$ cat config.mk
export PLATFORM = asap7
export DESIGN_NAME = uart_tx_flat
export DESIGN_NICKNAME = d
export VERILOG_FILES = /design/src/rtl/uart_tx_if.sv /design/src/rtl/uart_tx.sv /design/src/flat_wrapper.sv
export SDC_FILE = /design/constraint.sdc
export NUM_CORES = 1
export LEC_CHECK = 0
export ABC_CLOCK_PERIOD_IN_PS = 830
export BUFFER_PORTS_ARGS = -buffer_cell BUFx2_ASAP7_75t_R
export CAP_MARGIN = 20
export CELL_PAD_IN_SITES_DETAIL_PLACEMENT = 0
export CELL_PAD_IN_SITES_GLOBAL_PLACEMENT = 1
export CORE_ASPECT_RATIO = 1.75
export CORE_MARGIN = 1
export CORE_UTILIZATION = 40
export CORNER = BC
export CTS_BUF_LIST = BUFx16f_ASAP7_75t_R
export CTS_CLUSTER_DIAMETER = 25
export DETAILED_ROUTE_END_ITERATION = 7
export MAX_ROUTING_LAYER = M5
export PLACE_DENSITY = 0.8
export RECOVER_POWER = 100
export SLEW_MARGIN = 10
export SYNTH_ARGS = -nofsm -noshare
export SYNTH_HDL_FRONTEND = slang
export SYNTH_SLANG_ARGS = --single-unit
$ cat constraint.sdc
# times in ps, capacitances in fF
create_clock -name clk -period 830 [get_ports clk]
set_input_delay 41.5 -clock clk [delete_from_list [all_inputs] [get_ports clk]]
set_output_delay 41.5 -clock clk [all_outputs]
set_load 2 [all_outputs]
$ cat src/rtl/uart_tx_if.sv
// ---------------------------------------------------------------------------
// uart_tx_if
//
// Connection between the TX FIFO (first-word-fall-through) and the UART
// transmit serializer.
//
//   fifo_dout   FIFO head word; valid whenever fifo_empty is low
//   fifo_empty  FIFO empty flag
//   fifo_rd_en  pop strobe from the serializer back to the FIFO
//
// Modports:
//   master - FIFO side: drives the data and empty flag, receives the pop
//   slave  - serializer side: consumes the data and empty flag, drives the pop
// ---------------------------------------------------------------------------
interface uart_tx_if #(
    parameter int DATA_WIDTH = 8
);

    logic [DATA_WIDTH-1:0] fifo_dout;
    logic                  fifo_empty;
    logic                  fifo_rd_en;

    modport master (
        output fifo_dout,
        output fifo_empty,
        input  fifo_rd_en
    );

    modport slave (
        input  fifo_dout,
        input  fifo_empty,
        output fifo_rd_en
    );

endinterface : uart_tx_if

$ cat src/rtl/uart_tx.sv
// ---------------------------------------------------------------------------
// uart_tx
//
// UART transmit serializer fed directly by a first-word-fall-through TX FIFO.
// Each popped word is framed as: start bit (0), DATA_WIDTH data bits LSB
// first, an optional parity bit, then one or two stop bits (1). The bit
// period is generated internally from baud_div, so no external baud tick is
// needed.
//
// Ports:
//   clk         system clock
//   rst_n       asynchronous active-low reset
//   baud_div    bit period = baud_div + 1 clk cycles
//   tx_en       transmitter enable; new frames start only while high
//   parity_en   1 = append a parity bit
//   parity_odd  1 = odd parity, 0 = even (only when parity_en = 1)
//   stop2       1 = two stop bits, 0 = one
//   fifo        FIFO handshake (uart_tx_if.slave): fifo_dout, fifo_empty
//               in, fifo_rd_en out (combinational pop strobe)
//   txd         registered serial output, idle high
//   busy        a frame is in progress
//   tx_done     one-cycle pulse after the last stop bit of each frame
//
// A frame starts on a "take": tx_en high and the FIFO non-empty, looked at
// while idle or during the final clk of the last stop bit. The take cycle
// pops the FIFO and latches the data word together with the whole frame
// configuration, so later changes to baud_div, parity or stop settings (or
// the FIFO draining) cannot disturb a frame already under way. A take in the
// last stop clk chains straight into the next start bit with no idle gap.
// ---------------------------------------------------------------------------
module uart_tx #(
    parameter int DATA_WIDTH = 8,
    parameter int DIV_WIDTH  = 16
) (
    input  logic                 clk,
    input  logic                 rst_n,
    input  logic [DIV_WIDTH-1:0] baud_div,
    input  logic                 tx_en,
    input  logic                 parity_en,
    input  logic                 parity_odd,
    input  logic                 stop2,
    uart_tx_if.slave             fifo,
    output logic                 txd,
    output logic                 busy,
    output logic                 tx_done
);

    // Bit counter indexes data bits 0..DATA_WIDTH-1 and, in STOP, the stop
    // bit number; one spare bit keeps DATA_WIDTH-1 representable for any
    // DATA_WIDTH.
    localparam int BIT_CNT_W = $clog2(DATA_WIDTH) + 1;
    localparam logic [BIT_CNT_W-1:0] LAST_DATA_BIT = BIT_CNT_W'(DATA_WIDTH - 1);
    localparam logic [BIT_CNT_W-1:0] SECOND_STOP   = BIT_CNT_W'(1);

    typedef enum logic [2:0] {
        IDLE,
        START,
        DATA,
        PARITY,
        STOP
    } state_t;

    state_t state_q, state_d;

    // Frame configuration captured at take time.
    logic [DIV_WIDTH-1:0]  div_q;
    logic                  par_en_q;
    logic                  stop2_q;

    // Per-frame datapath.
    logic [DATA_WIDTH-1:0] shift_q;
    logic                  parity_q;
    logic [DIV_WIDTH-1:0]  div_cnt_q;
    logic [BIT_CNT_W-1:0]  bit_cnt_q;
    logic                  txd_q,     txd_d;
    logic                  tx_done_q, tx_done_d;

    logic bit_end;    // final clk of the current bit
    logic last_stop;  // final clk of the frame's last stop bit
    logic take;       // start a new frame at the coming edge
    logic bit_adv;    // the coming edge enters a new bit

    // The divisor counter runs 0..div_q, so it never needs to exceed
    // DIV_WIDTH bits whatever baud_div was latched.
    assign bit_end   = (div_cnt_q == div_q);
    assign last_stop = (state_q == STOP) && bit_end &&
                       (!stop2_q || (bit_cnt_q == SECOND_STOP));
    assign take      = tx_en && !fifo.fifo_empty &&
                       ((state_q == IDLE) || last_stop);
    assign bit_adv   = take || ((state_q != IDLE) && bit_end);

    // -----------------------------------------------------------------------
    // FSM process 1: state register
    // -----------------------------------------------------------------------
    // NOTE: every clocked process uses non-blocking assignments so all
    // registers sample pre-edge values and simulation matches the flops.
    always_ff @(posedge clk or negedge rst_n) begin
        if (!rst_n) begin
            state_q <= IDLE;
        end else begin
            state_q <= state_d;
        end
    end

    // -----------------------------------------------------------------------
    // FSM process 2: next-state logic
    // -----------------------------------------------------------------------
    // NOTE: the hold-current-state default ahead of the case means every
    // path assigns state_d, so no latch is inferred.
    always_comb begin
        state_d = state_q;
        unique case (state_q)
            IDLE: begin
                if (take) state_d = START;
            end
            START: begin
                if (bit_end) state_d = DATA;
            end
            DATA: begin
                if (bit_end && (bit_cnt_q == LAST_DATA_BIT)) begin
                    state_d = par_en_q ? PARITY : STOP;
                end
            end
            PARITY: begin
                if (bit_end) state_d = STOP;
            end
            STOP: begin
                if (last_stop) state_d = take ? START : IDLE;
            end
            default: state_d = IDLE;
        endcase
    end

    // -----------------------------------------------------------------------
    // FSM process 3: outputs
    // -----------------------------------------------------------------------
    // txd is registered, so the value chosen here is the level of the bit
    // being entered at the coming edge. Data bits always come from bit 0 of
    // the shift register, which shifts right as each data bit is entered.
    always_comb begin
        // The pop is held off while reset is asserted even though the
        // FSM state alone would already be IDLE.
        fifo.fifo_rd_en = take && rst_n;
        busy            = (state_q != IDLE);
        tx_done_d       = last_stop;
        txd_d           = txd_q;
        if (bit_adv) begin
            case (state_d)
                START:   txd_d = 1'b0;
                DATA:    txd_d = shift_q[0];
                PARITY:  txd_d = parity_q;
                default: txd_d = 1'b1;
            endcase
        end
    end

    // -----------------------------------------------------------------------
    // Datapath registers
    // -----------------------------------------------------------------------
    // NOTE: the shift register and config registers are reset along with
    // the control state; they are few flops and a known value after reset
    // keeps the design free of X propagation.
    always_ff @(posedge clk or negedge rst_n) begin
        if (!rst_n) begin
            txd_q     <= 1'b1;
            tx_done_q <= 1'b0;
            shift_q   <= '0;
            parity_q  <= 1'b0;
            div_q     <= '0;
            par_en_q  <= 1'b0;
            stop2_q   <= 1'b0;
            div_cnt_q <= '0;
            bit_cnt_q <= '0;
        end else begin
            txd_q     <= txd_d;
            tx_done_q <= tx_done_d;

            if (take) begin
                shift_q  <= fifo.fifo_dout;
                parity_q <= (^fifo.fifo_dout) ^ parity_odd;
                div_q    <= baud_div;
                par_en_q <= parity_en;
                stop2_q  <= stop2;
            end else if (bit_adv && (state_d == DATA)) begin
                shift_q  <= shift_q >> 1;
            end

            // Restart the period at every bit boundary; sit at zero when idle.
            if (bit_adv) begin
                div_cnt_q <= '0;
            end else if (state_q != IDLE) begin
                div_cnt_q <= div_cnt_q + DIV_WIDTH'(1);
            end

            // Count bits within DATA and within STOP; any state change
            // (including a chained take out of STOP) starts again from zero.
            if (bit_adv) begin
                if ((state_d == state_q) &&
                    ((state_q == DATA) || (state_q == STOP))) begin
                    bit_cnt_q <= bit_cnt_q + BIT_CNT_W'(1);
                end else begin
                    bit_cnt_q <= '0;
                end
            end
        end
    end

    assign txd     = txd_q;
    assign tx_done = tx_done_q;

endmodule : uart_tx

$ cat src/flat_wrapper.sv
// flat-port wrapper written by rule: the top's interface ports become plain ports
module uart_tx_flat 
#(
    parameter int DATA_WIDTH = 8,
    parameter int DIV_WIDTH  = 16
)
  (clk, rst_n, baud_div, tx_en, parity_en, parity_odd, stop2, txd, busy, tx_done, fifo_fifo_dout, fifo_fifo_empty, fifo_fifo_rd_en);
  uart_tx_if #(.DATA_WIDTH(DATA_WIDTH)) fifo_i ();
  input  logic clk;
  input  logic rst_n;
  input  logic [DIV_WIDTH-1:0] baud_div;
  input  logic tx_en;
  input  logic parity_en;
  input  logic parity_odd;
  input  logic stop2;
  output logic txd;
  output logic busy;
  output logic tx_done;
  input wire logic [$bits(fifo_i.fifo_dout)-1:0] fifo_fifo_dout;
  input wire logic [$bits(fifo_i.fifo_empty)-1:0] fifo_fifo_empty;
  output wire logic [$bits(fifo_i.fifo_rd_en)-1:0] fifo_fifo_rd_en;
  assign fifo_i.fifo_dout = fifo_fifo_dout;
  assign fifo_i.fifo_empty = fifo_fifo_empty;
  assign fifo_fifo_rd_en = fifo_i.fifo_rd_en;
  uart_tx #(.DATA_WIDTH(DATA_WIDTH), .DIV_WIDTH(DIV_WIDTH)) u_core (.clk(clk), .rst_n(rst_n), .baud_div(baud_div), .tx_en(tx_en), .parity_en(parity_en), .parity_odd(parity_odd), .stop2(stop2), .fifo(fifo_i), .txd(txd), .busy(busy), .tx_done(tx_done));
endmodule
==> summary.md, run 1 <==
| Metric | Value |
|---|---|
| MaxCap Viol Count | `0` |
| Port Buffers | `34` |
| Yosys reg bits | `between 50 and 60` |
| Vias in the first global route | `approximately 2,800` |
| Delay-heaviest family, CP | `simple AND/OR/NAND/NOR gates` |
| Max Slew Vio Count | `0` |
| Initial Util | `0.4072` |
| Clk buf depth | `2` |
| Num CTS Buffers | `5` |
| Uppermost layer routed | `M5` |
| Status | `complete, no violations` |
| Largest net degree at the start of global routing | `54` |
| Critical Path Sink Type | `output pin` |
| Setup_tns | `0 ps` |
| Hold Path Sink | `u_core.div_q[0]` |
| Total track usage | `0.08509` |
| Hold crit path type | `input port to flop` |
| Cell taking the most area after synthesis | `DFFASRHQNx1` |
| Antenna Cells | `0` |
| CTS tree | `done` |
| Post-Syn Area | `roughly 45 um^2` |
| Nature of the critical path startpoint | `flop` |
| Vias | `around 2,900` |
| Total core area | `roughly 110 um^2` |
| Wire per inst | `roughly 1.7 um` |
| Worst path slowest cell | `NAND2x1` |
| Post-CTS setup buffers | `0` |
| Clock Skews | `just under 3 ps` |
| Layout Cells excl Fill | `just under 500` |
| Hold path depth | `2` |
| R2r worst-path depth | `7` |
| Crit path max fanout | `45` |
| Leakage power | `27.24 nW` |
| Worst endpoint data arrival time | `427 ps` |
| Finish-stage setup viols | `0` |
| Hold_buf cts | `0` |
| Post-CTS sizing | `0` |
| Yosys top cell area share | `0.4428` |
| Final min period | `around 470 ps` |
| GP Congestion | `slightly below 0.6` |
| Clock Sinks | `52` |
| Worst-path clk slew | `10 ps` |
| R2R Path Start | `u_core.div_cnt_q[0]` |
| Worst Path Buf+Inv | `1` |
| Fillcell total | `592` |
| DRT iter0 DRCs | `15` |
| Slew headroom | `0.1185` |
| Worst setup margin | `361.9 ps` |
| Worst path required time | `around 790 ps` |
| # nets final | `between 400 and 500` |
| First-pass GRT wire length | `1.308 mm` |
| Worst-Skew Late Latency | `roughly 33 ps` |
| Number of cells in the design after placement | `roughly 470` |
| CTS H-tree lvls | `2` |
| Antenna Nets Post-Route | `0` |
| Ys Warns | `1` |
| Routed wl M4 | `approximately 34 um` |
| Max stage delay on crit path | `128 ps` |
| VDD IR max | `0.001342 V` |
| DP Wirelength | `616.7 um` |
| Synth area leaders | `DFFASRHQNx1, XOR2x2, AO21x1` |
| Num rows | `between 50 and 60` |
| R2R Path End | `u_core.div_q[7]` |
| Final Hold Vio Count | `0` |
| Routed wl M3 | `around 460 um` |
| Die area | `roughly 160 um^2` |
| Seq/Total Area, Yosys | `0.4428` |
| FMAX | `2136 MHz` |
| Drt via density | `between 5 and 6` |
| Cell Chain, Critical Path | `XOR2x1, OR4x1, OR2x2, OR5x1, NAND2x1, AND2x2, BUFx2` |
| Layout overhead on the synthesized area | `18.24%` |
| Netlist cell types | `36` |
| Io pins | `35` |
| Die X | `9.974 um` |
| CP Class | `flop to output pin` |
| Syn avg cell area | `roughly 0.15 um^2` |
| Least-Margin Pin Slew | `about 280 ps` |
| Share of layout cells above drive strength 1 | `0.2823` |
| Mapped Cells | `300` |
| Final Cycle Share | `0.5640` |
| Hold path startpoint | `baud_div[0]` |
| Wire length on M2 | `about 290 um` |
| WHS | `between 20 and 25 ps` |
| Vert. Die Dim | `about 16 um` |
| Drt pass-1 iters | `2` |
| Drc violations | `0` |
| Pre-CTS setup slack | `around 470 ps` |
| Pwr dens | `3975 mW/mm^2` |
| Total grt overflow | `0` |
| Reg2reg setup slack | `between 400 and 500 ps` |
| Clock root cell | `BUFx16f` |
| RSZ-0062 raised after global routing | `no` |
| Post-Route WL | `just over 800 um` |
[synthesized netlist by cell type]
library cell   n
DFFASRHQNx1   52
AO21x1        31
NOR2x1        25
INVx1         24
AND3x1        22
XOR2x2        18
NAND2x1       16
OR3x1         13
OR2x2         11
OA211x2        9
AND2x2         8
XNOR2x2        8
AOI21x1        7
OAI21x1        7
BUFx2          6
OR4x1          6
BUFx3          5
OA21x2         5
OR5x1          4
BUFx6f         3
AND4x1         2
AO221x1        2
AO31x2         2
NOR3x1         2
AND2x4         1
AO22x1         1
AOI22x1        1
NAND2x2        1
NAND3x1        1
OA31x2         1
OAI22x1        1
OR3x4          1
OR4x2          1
OR5x2          1
TIEHIx1        1
XOR2x1         1
[cell type report]
type	count	area, um^2	area share
flip-flops and latches	52	19.71	0.3745
well taps	102	2.974	0.05651
clock inverters	3	0.2187	0.004155
tie cells	52	2.274	0.04321
inverters	24	1.050	0.01994
clock buffers	5	1.604	0.03047
repair buffers	34	2.479	0.04709
multi-input cells	209	22.32	0.4241
[cells by family (layout without fill, tap and decap cells)]
family | Yosys count | after routing | synth area share
flip-flops | 52 | 52 | 0.4428
XOR/XNOR | 27 | 27 | 0.09761
buffers and inverters | 38 | 66 | 0.05306
AND/OR/NAND/NOR | 115 | 115 | 0.2414
AO/OA/AOI/OAI | 67 | 67 | 0.1641
other | 1 | 52 | 0.0009826
[per-stage QoR]
stage                     power (mW)  utilization  cell area, um^2
final                         0.2092       0.4815            52.63
after global routing          0.2147       0.4815            52.63
after CTS                     0.2104       0.4822            52.71
after detailed placement      0.1165       0.4655            50.88
after global placement        0.1163       0.4655            50.88
after floorplan               0.1086            -            46.74
[worst reg2reg max path, delay by kind of cell (launching register included)]
kind                      cells  stage delay [ps]
xor gates and xnor gates      1               24
DFF                           1               60
and+or+nand+nor               5              290
AOI/OAI and AO/OA             1               21
[placed cells by master, fill, tap and decap left out]
cell type	n
AND2x2	8
AND2x4	1
AND3x1	22
AND4x1	2
AO21x1	31
AO221x1	2
AO22x1	1
AO31x2	2
AOI21x1	7
AOI22x1	1
BUFx16f	5
BUFx2	34
DFFASRHQNx1	52
INVx1	24
INVx3	3
NAND2x1	17
NAND3x1	1
NOR2x1	25
NOR3x1	2
OA211x2	9
OA21x2	5
OA31x2	1
OAI21x1	7
OAI22x1	1
OR2x2	11
OR3x1	13
OR3x4	1
OR4x1	6
OR4x2	1
OR5x1	5
TIEHIx1	52
XNOR2x2	8
XOR2x1	1
XOR2x2	18
[how the worst max path moves through the flow]
stage,start,end,slack [ps],cells after the start
2_1_floorplan,u_core.div_cnt_q[2],fifo_fifo_rd_en,541,8
3_3_place_gp,u_core.div_cnt_q[0],fifo_fifo_rd_en,471,7
3_5_place_dp,u_core.div_cnt_q[0],fifo_fifo_rd_en,468,7
4_1_cts,u_core.div_cnt_q[0],fifo_fifo_rd_en,431,7
5_1_grt,u_core.div_cnt_q[0],fifo_fifo_rd_en,346,7
6_report,u_core.div_cnt_q[0],fifo_fifo_rd_en,362,7
[layer usage]
metal	up-vias	track usage
M1	1120	-
M2	1648	0.1289
M3	94	0.1466
M4	23	0.01620
M5	0	0.02378
M6	0	-
M7	-	-
[state kept, by name (all words and copies together), names as in the netlist]
signal	flops
u_core.state_q	3
u_core.tx_done	1
u_core.shift_q	8
u_core.div_q	16
u_core.par_en_q	1
u_core.stop2_q	1
u_core.parity_q	1
u_core.div_cnt_q	16
u_core.txd	1
u_core.bit_cnt_q	4
[power breakdown]
part	leakage, nW	internal, mW	total (mW)	switching [mW]
clock network	1.78	0.0567	0.0941	0.0374
registers	5.97	0.0773	0.0833	0.00600
logic	19.5	0.0194	0.0319	0.0125
Note: power is estimated with default switching activity, not from simulation.
==> run 2, diff against run 1 <==
- ABC_CLOCK_PERIOD_IN_PS: 830 -> 426
- PLACE_DENSITY: 0.8 -> 0.83
- clock period: 830 -> 426 ps (I/O delays scaled with it)
==> run 2 against run 1 <==
Die area stayed put. Non-clock buffer count up 14. Hold slack got worse by 20 ps. Clock power up 90%. Critical endpoint unchanged. Largest power group unchanged.
==> summary.md, run 2 (synthesized netlist as in run 1, its figures left out) <==
| Metric | Value |
|---|---|
| Status | `complete, no violations (unchanged)` |
| Final Cycle Share | `0.8349` |
| Placed Area | `51.03 um^2 (was 50.88 um^2)` |
| Port Buffers | `34 (unchanged)` |
| Antenna Cells | `0 (unchanged)` |
| Initial Util | `0.4072 (unchanged)` |
| Leakage power | `27.87 nW (was 27.24 nW)` |
| Nature of the critical path startpoint | `flop (unchanged)` |
| Pwr dens | `7574 mW/mm^2 (was 3975 mW/mm^2)` |
| Drt via density | `5.925 (was 5.998)` |
| Final min period | `approximately 360 ps` |
| Post-CTS setup buffers | `0 (unchanged)` |
| Hold crit path type | `input port to flop (unchanged)` |
| Clk buf depth | `2 (unchanged)` |
| RSZ-0062 raised after global routing | `no (unchanged)` |
| # nets final | `423 (was 409)` |
| Layout overhead on the synthesized area | `20.57% (was 18.24%)` |
| Post-Route WL | `799 um (was 808 um)` |
| Critical Path Sink Type | `output pin (unchanged)` |
| Die area | `159.1 um^2 (unchanged)` |
| CP Class | `flop to output pin (unchanged)` |
| Fillcell total | `565 (was 592)` |
| Vias | `2,933 (was 2,885)` |
| Most frequent cells in the layout | `DFFASRHQNx1, TIEHIx1, BUFx2 (unchanged)` |
| Antenna Nets Post-Route | `0 (unchanged)` |
| Least-Margin Pin Slew | `184.9 ps (was 282.1 ps)` |
| Drc violations | `0 (unchanged)` |
| Total core area | `109.3 um^2 (unchanged)` |
| MaxCap Viol Count | `0 (unchanged)` |
| CTS tree | `done (unchanged)` |
| Slew headroom | `0.4221 (was 0.1185)` |
| Setup_tns | `0 ps (unchanged)` |
| GP Congestion | `0.5755 (was 0.5790)` |
| Die X | `9.974 um (unchanged)` |
| Total grt overflow | `0 (unchanged)` |
| Num rows | `51 (unchanged)` |
| Clock Skews | `3.350 ps (was 2.882 ps)` |
| Post-route cell area | `53.67 um^2 (was 52.63 um^2)` |
| Layout Cells excl Fill | `495 (was 481)` |
| Share of layout cells above drive strength 1 | `0.3104 (was 0.2823)` |
| Crit path max fanout | `23 (was 45)` |
| Total track usage | `0.08439 (was 0.08509)` |
| DP Wirelength | `600.7 um (was 616.7 um)` |
| Worst-path clk slew | `12 ps (was 10 ps)` |
| Io pins | `35 (unchanged)` |
| Clock root cell | `BUFx16f (unchanged)` |
| Vert. Die Dim | `15.96 um (unchanged)` |
| Vias in the first global route | `2,809 (was 2,841)` |
| Clock Sinks | `52 (unchanged)` |
| Largest net degree at the start of global routing | `54 (unchanged)` |
| First-pass GRT wire length | `1.307 mm (was 1.308 mm)` |
| Worst endpoint data arrival time | `334 ps (was 427 ps)` |
| VDD IR max | `0.003429 V (was 0.001342 V)` |
| FMAX | `approximately 2800 MHz` |
| Post-CTS sizing | `0 (unchanged)` |
| Drt pass-1 iters | `2 (unchanged)` |
| Worst path required time | `405 ps (was 789 ps)` |
| Max Slew Vio Count | `0 (unchanged)` |
| Wire per inst | `1.614 um (was 1.680 um)` |
| WHS | `1.146 ps (was 20.93 ps)` |
| Num CTS Buffers | `5 (unchanged)` |
| Finish-stage setup viols | `0 (unchanged)` |
| Final Hold Vio Count | `0 (unchanged)` |
| Number of cells in the design after placement | `474 (was 473)` |
| Worst-Skew Late Latency | `34 ps (was 33 ps)` |
| Top Registers | `u_core.div_cnt_q: 16 flops, u_core.div_q: 16 flops, u_core.shift_q: 8 flops (unchanged)` |
| DRT iter0 DRCs | `62 (was 15)` |
| CTS H-tree lvls | `2 (unchanged)` |
run 2: cell count changes in the layout (fill, tap and decap cells not counted):
cell / previous run / this run
BUFx2: 34 / 48
NAND2x1: 17 / 16
INVx3: 3 / 0
INVx2: 0 / 3
NAND2x2: 0 / 1
run 2: worst max-delay path: stages, from the launching register on:
cell	delay, ps
DFFASRHQNx1	61
XOR2x1	24
OR4x1	30
OR2x2	27
OR5x1	60
NAND2x2	51
AND2x2	25
BUFx2	15
run 2: metrics by stage:
| step | setup WS, ps | util | power (mW) |
|---|---|---|---|
| after floorplan | 152.8 | - | 0.2116 |
| after global placement | 118.2 | 0.4669 | 0.2265 |
| after detailed placement | 114.2 | 0.4669 | 0.2270 |
| after CTS | 81.13 | 0.4858 | 0.4069 |
| after global routing | 60.68 | 0.4910 | 0.4175 |
| final | 70.34 | 0.4910 | 0.4065 |
run 2: worst paths after layout:
kind | slack, ps | from | cells after the start | end
max | 70 | u_core.div_cnt_q[0] | 7 | fifo_fifo_rd_en
min | 1 | baud_div[4] | 2 | u_core.div_q[4]
max reg2reg | 74 | u_core.div_cnt_q[0] | 8 | u_core.div_q[9]
min reg2reg | 39 | u_core.shift_q[7] | 1 | u_core.shift_q[7]
max in group asynchronous | 337 | rst_n | 1 | u_core.txd
min in group asynchronous | 17 | rst_n | 1 | u_core.shift_q[1]
run 2: final cells by class:
cell class	count	area, um^2	area share
Multi-Input combinational cell	209	22.38	0.4170
Inverter	24	1.050	0.01956
Timing Repair Buffer	48	3.499	0.06520
Sequential cell	52	19.71	0.3673
Clock buffer	5	1.604	0.02988
Clock inverter	3	0.1750	0.003260
Tap cell	102	2.974	0.05542
Tie cell	52	2.274	0.04238
run 2: where the power goes:
group | internal [mW] | leakage, nW | switching [mW] | total, mW
logic | 0.0397 | 20.2 | 0.0253 | 0.0650
clock network | 0.109 | 1.73 | 0.0701 | 0.179
registers | 0.151 | 5.97 | 0.0116 | 0.162
run 2: routing by layer:
metal | share of wire | GRT usage | up-vias | routed length [um]
M7 | 0 | - | - | 0
M6 | 0 | - | 0 | 0
M5 | 0.035 | 0.02431 | 0 | 28
M4 | 0.055 | 0.01466 | 21 | 44
M3 | 0.53 | 0.1414 | 119 | 427
M2 | 0.37 | 0.1333 | 1644 | 299
M1 | - | - | 1149 | -
run 2: timing repair:
action / CTS / global route
hold buffers: 4 / 9
endpoints found under the hold margin: 4 / 9
endpoints found under the setup margin: 0 / 0
==> run 3, diff against run 2 <==
- ABC_CLOCK_PERIOD_IN_PS: 426 -> 330
- PLACE_DENSITY: 0.83 -> 0.8
- clock period: 426 -> 330 ps (I/O delays scaled with it)
==> run 3 against run 2 <==
Wire length grew 6.4%. Final cell count grew 2.6%. Largest power group unchanged. Clock power grew 40%. Cell area grew 2.6%. Worst setup slack lost 46 ps. Sequential share of layout area shrank 0.94 points. Utilization grew 1.3 points. Clock skew shrank 0.40 ps. Via count grew 3.0%.
==> summary.md, run 3 (synthesized netlist as in run 1, its figures left out) <==
| Metric | Value |
|---|---|
| Status | `complete, no violations (unchanged)` |
| Hold crit path type | `input port to flop (unchanged)` |
| Clock root cell | `BUFx16f (unchanged)` |
| Post-Route WL | `850 um (was 799 um)` |
| Clock Skews | `2.954 ps (was 3.350 ps)` |
| CTS tree | `done (unchanged)` |
| Critical path depth | `7 (unchanged)` |
| Wire length on M2 | `296 um (was 299 um)` |
| R2R Path Start | `u_core.div_cnt_q[13] (was u_core.div_cnt_q[0])` |
| Nature of the critical path startpoint | `flop (unchanged)` |
| Pwr dens | `9901 mW/mm^2 (was 7574 mW/mm^2)` |
| Final Hold Vio Count | `0 (unchanged)` |
| VDD IR max | `0.003835 V (was 0.003429 V)` |
| Largest net degree at the start of global routing | `53 (was 54)` |
| Post-route cell area | `55.08 um^2 (was 53.67 um^2)` |
| R2r worst-path depth | `8 (unchanged)` |
| Slew headroom | `0.4390 (was 0.4221)` |
| Leakage power | `28.98 nW (was 27.87 nW)` |
| Sequential power share | `0.384 (was 0.399)` |
| Routed wl M3 | `483 um (was 427 um)` |
| CP startpoint | `u_core.div_cnt_q[13] (was u_core.div_cnt_q[0])` |
| Num rows | `51 (unchanged)` |
| DRT iter0 DRCs | `65 (was 62)` |
| Routed wl M4 | `41 um (was 44 um)` |
| Crit path max fanout | `11 (was 23)` |
| Gate power share | `0.157 (was 0.160)` |
| Num CTS Buffers | `5 (unchanged)` |
| CP Class | `flop to output pin (unchanged)` |
| Vert. Die Dim | `15.96 um (unchanged)` |
| First-pass GRT wire length | `1.394 mm (was 1.307 mm)` |
| Worst path required time | `314 ps (was 405 ps)` |
| Top Registers | `u_core.div_cnt_q: 16 flops, u_core.div_q: 16 flops, u_core.shift_q: 8 flops (unchanged)` |
| Final Cycle Share | `0.9277` |
| Last element of the critical path | `fifo_fifo_rd_en (unchanged)` |
| Die X | `9.974 um (unchanged)` |
| Vias | `3,022 (was 2,933)` |
| Setup_tns | `0 ps (unchanged)` |
| Hold path startpoint | `baud_div[0] (was baud_div[4])` |
| Uppermost layer routed | `M5 (unchanged)` |
| Clk buf depth | `2 (unchanged)` |
| Vias in the first global route | `2,934 (was 2,809)` |
| Clock power share | `0.460 (was 0.441)` |
| Critical Path Sink Type | `output pin (unchanged)` |
| Max Slew Vio Count | `0 (unchanged)` |
| Worst endpoint data arrival time | `290 ps (was 334 ps)` |
| Drc violations | `0 (unchanged)` |
| Switching power share of the total | `0.2785 (was 0.2635)` |
| Final min period | `approximately 300 ps` |
| Placed Area | `51.38 um^2 (was 51.03 um^2)` |
| Initial Util | `0.4072 (unchanged)` |
| Clock Sinks | `52 (unchanged)` |
| Finish-stage setup viols | `0 (unchanged)` |
| Io pins | `35 (unchanged)` |
| DP Wirelength | `642.9 um (was 600.7 um)` |
| Layout overhead on the synthesized area | `23.75% (was 20.57%)` |
| Wire per inst | `1.673 um (was 1.614 um)` |
| Cell Chain, Critical Path | `XOR2x2, OR4x1, OR2x2, OR5x1, NAND2x2, AND2x2, BUFx2 (was XOR2x1, OR4x1, OR2x2, OR5x1, NAND2x2, AND2x2, BUFx2)` |
| CTS H-tree lvls | `2 (unchanged)` |
| Most frequent cells in the layout | `BUFx2, DFFASRHQNx1, TIEHIx1 (was DFFASRHQNx1, TIEHIx1, BUFx2)` |
| Port Buffers | `34 (unchanged)` |
| Delay-heaviest family, CP | `simple AND/OR/NAND/NOR gates (unchanged)` |
| Drt via density | `5.949 (was 5.925)` |
| Max stage delay on crit path | `60 ps (was 61 ps)` |
| Reg2reg setup slack | `25 ps (was 74 ps)` |
| FMAX | `between 3000 and 4000 MHz` |
| R2R Path End | `u_core.div_q[11] (was u_core.div_q[9])` |
| Drt pass-1 iters | `4 (was 2)` |
| Total core area | `109.3 um^2 (unchanged)` |
| Least-Margin Pin Slew | `179.5 ps (was 184.9 ps)` |
| Antenna Cells | `0 (unchanged)` |
| Worst path slowest cell | `OR5x1 (was DFFASRHQNx1)` |
| Worst Path Buf+Inv | `1 (unchanged)` |
| # nets final | `436 (was 423)` |
| Commonest non-fill, non-tap cell in the layout | `BUFx2` |
| P_sw | `0.1519 mW (was 0.1071 mW)` |
| GP Congestion | `0.5755 (unchanged)` |
| Cell Int Power | `0.3935 mW (was 0.2993 mW)` |
| Share of layout cells above drive strength 1 | `0.3325 (was 0.3104)` |
| MaxCap Viol Count | `0 (unchanged)` |
| Die area | `159.1 um^2 (unchanged)` |
| Worst-Skew Late Latency | `34 ps (about the same)` |
| Total track usage | `0.09066 (was 0.08439)` |
| Worst-path clk slew | `12 ps (about the same)` |
| Total grt overflow | `0 (unchanged)` |
| Antenna Nets Post-Route | `0 (unchanged)` |
| RSZ-0062 raised after global routing | `no (unchanged)` |
run 3: final cells by class:
cell class	count	area, um^2
Multi-Input combinational cell	209	22.38
Tap cell	102	2.974
Fill cell	604	54.22
Inverter	24	1.050
Clock inverter	3	0.5540
Sequential cell	52	19.71
Tie cell	52	2.274
Clock buffer	5	1.604
Timing Repair Buffer	61	4.534
run 3: per-layer routing:
metal / global-route usage / vias up
M7: - / -
M6: - / 0
M5: 0.02114 / 0
M4: 0.01466 / 23
M3: 0.1618 / 124
M2: 0.1365 / 1701
M1: - / 1174
run 3: metrics by stage:
| stage | utilization | hold slack [ps] | setup slack, ps | std cells | total power [mW] |
|---|---|---|---|---|---|
| 5_1_grt | 0.5039 | 4.120 | 12.36 | 508 | 0.5604 |
| 2_1_floorplan | - | -9.292 | 56.81 | 351 | 0.2732 |
| 3_5_place_dp | 0.4701 | 31.37 | 28.29 | 478 | 0.2931 |
| 6_report | 0.5039 | 6.839 | 23.85 | 508 | 0.5454 |
| 3_3_place_gp | 0.4701 | 31.34 | 32.48 | 478 | 0.2926 |
| 4_1_cts | 0.5049 | 6.160 | 28.86 | 508 | 0.5486 |
run 3: how the worst min path moves through the flow:
| stage | end | slack (ps) | depth (start not counted) |
|---|---|---|---|
| 2_1_floorplan | u_core.txd | -9 | 0 |
| 3_3_place_gp | u_core.div_q[2] | 31 | 2 |
| 3_5_place_dp | u_core.div_q[15] | 31 | 2 |
| 4_1_cts | u_core.div_q[15] | 6 | 3 |
| 5_1_grt | u_core.div_q[12] | 4 | 3 |
| 6_report | u_core.div_q[0] | 7 | 3 |
run 3: power by group through the flow:
stage,Sequential (mW),Clock [mW],Combinational [mW]
2_1_floorplan,0.210,0,0.0631
3_3_place_gp,0.213,0,0.0799
3_5_place_dp,0.213,0,0.0804
4_1_cts,0.209,0.254,0.0856
5_1_grt,0.210,0.261,0.0898
6_report,0.209,0.251,0.0854
run 3: timing repair:
action                     4_1_cts  5_1_grt
hold endpoints to repair        19        0
hold buffers                    19        0
gates resized for setup          0        0
setup buffers                    3        0
setup endpoints to repair        1        0
run 3: worst reg2reg max path: stages (launching register included):
cell and delay (ps):
DFFASRHQNx1 58, XOR2x2 27, OR4x1 29, OR2x2 29, OR5x1 61, NAND2x2 17
BUFx2 22, BUFx6f 23, AO21x1 24
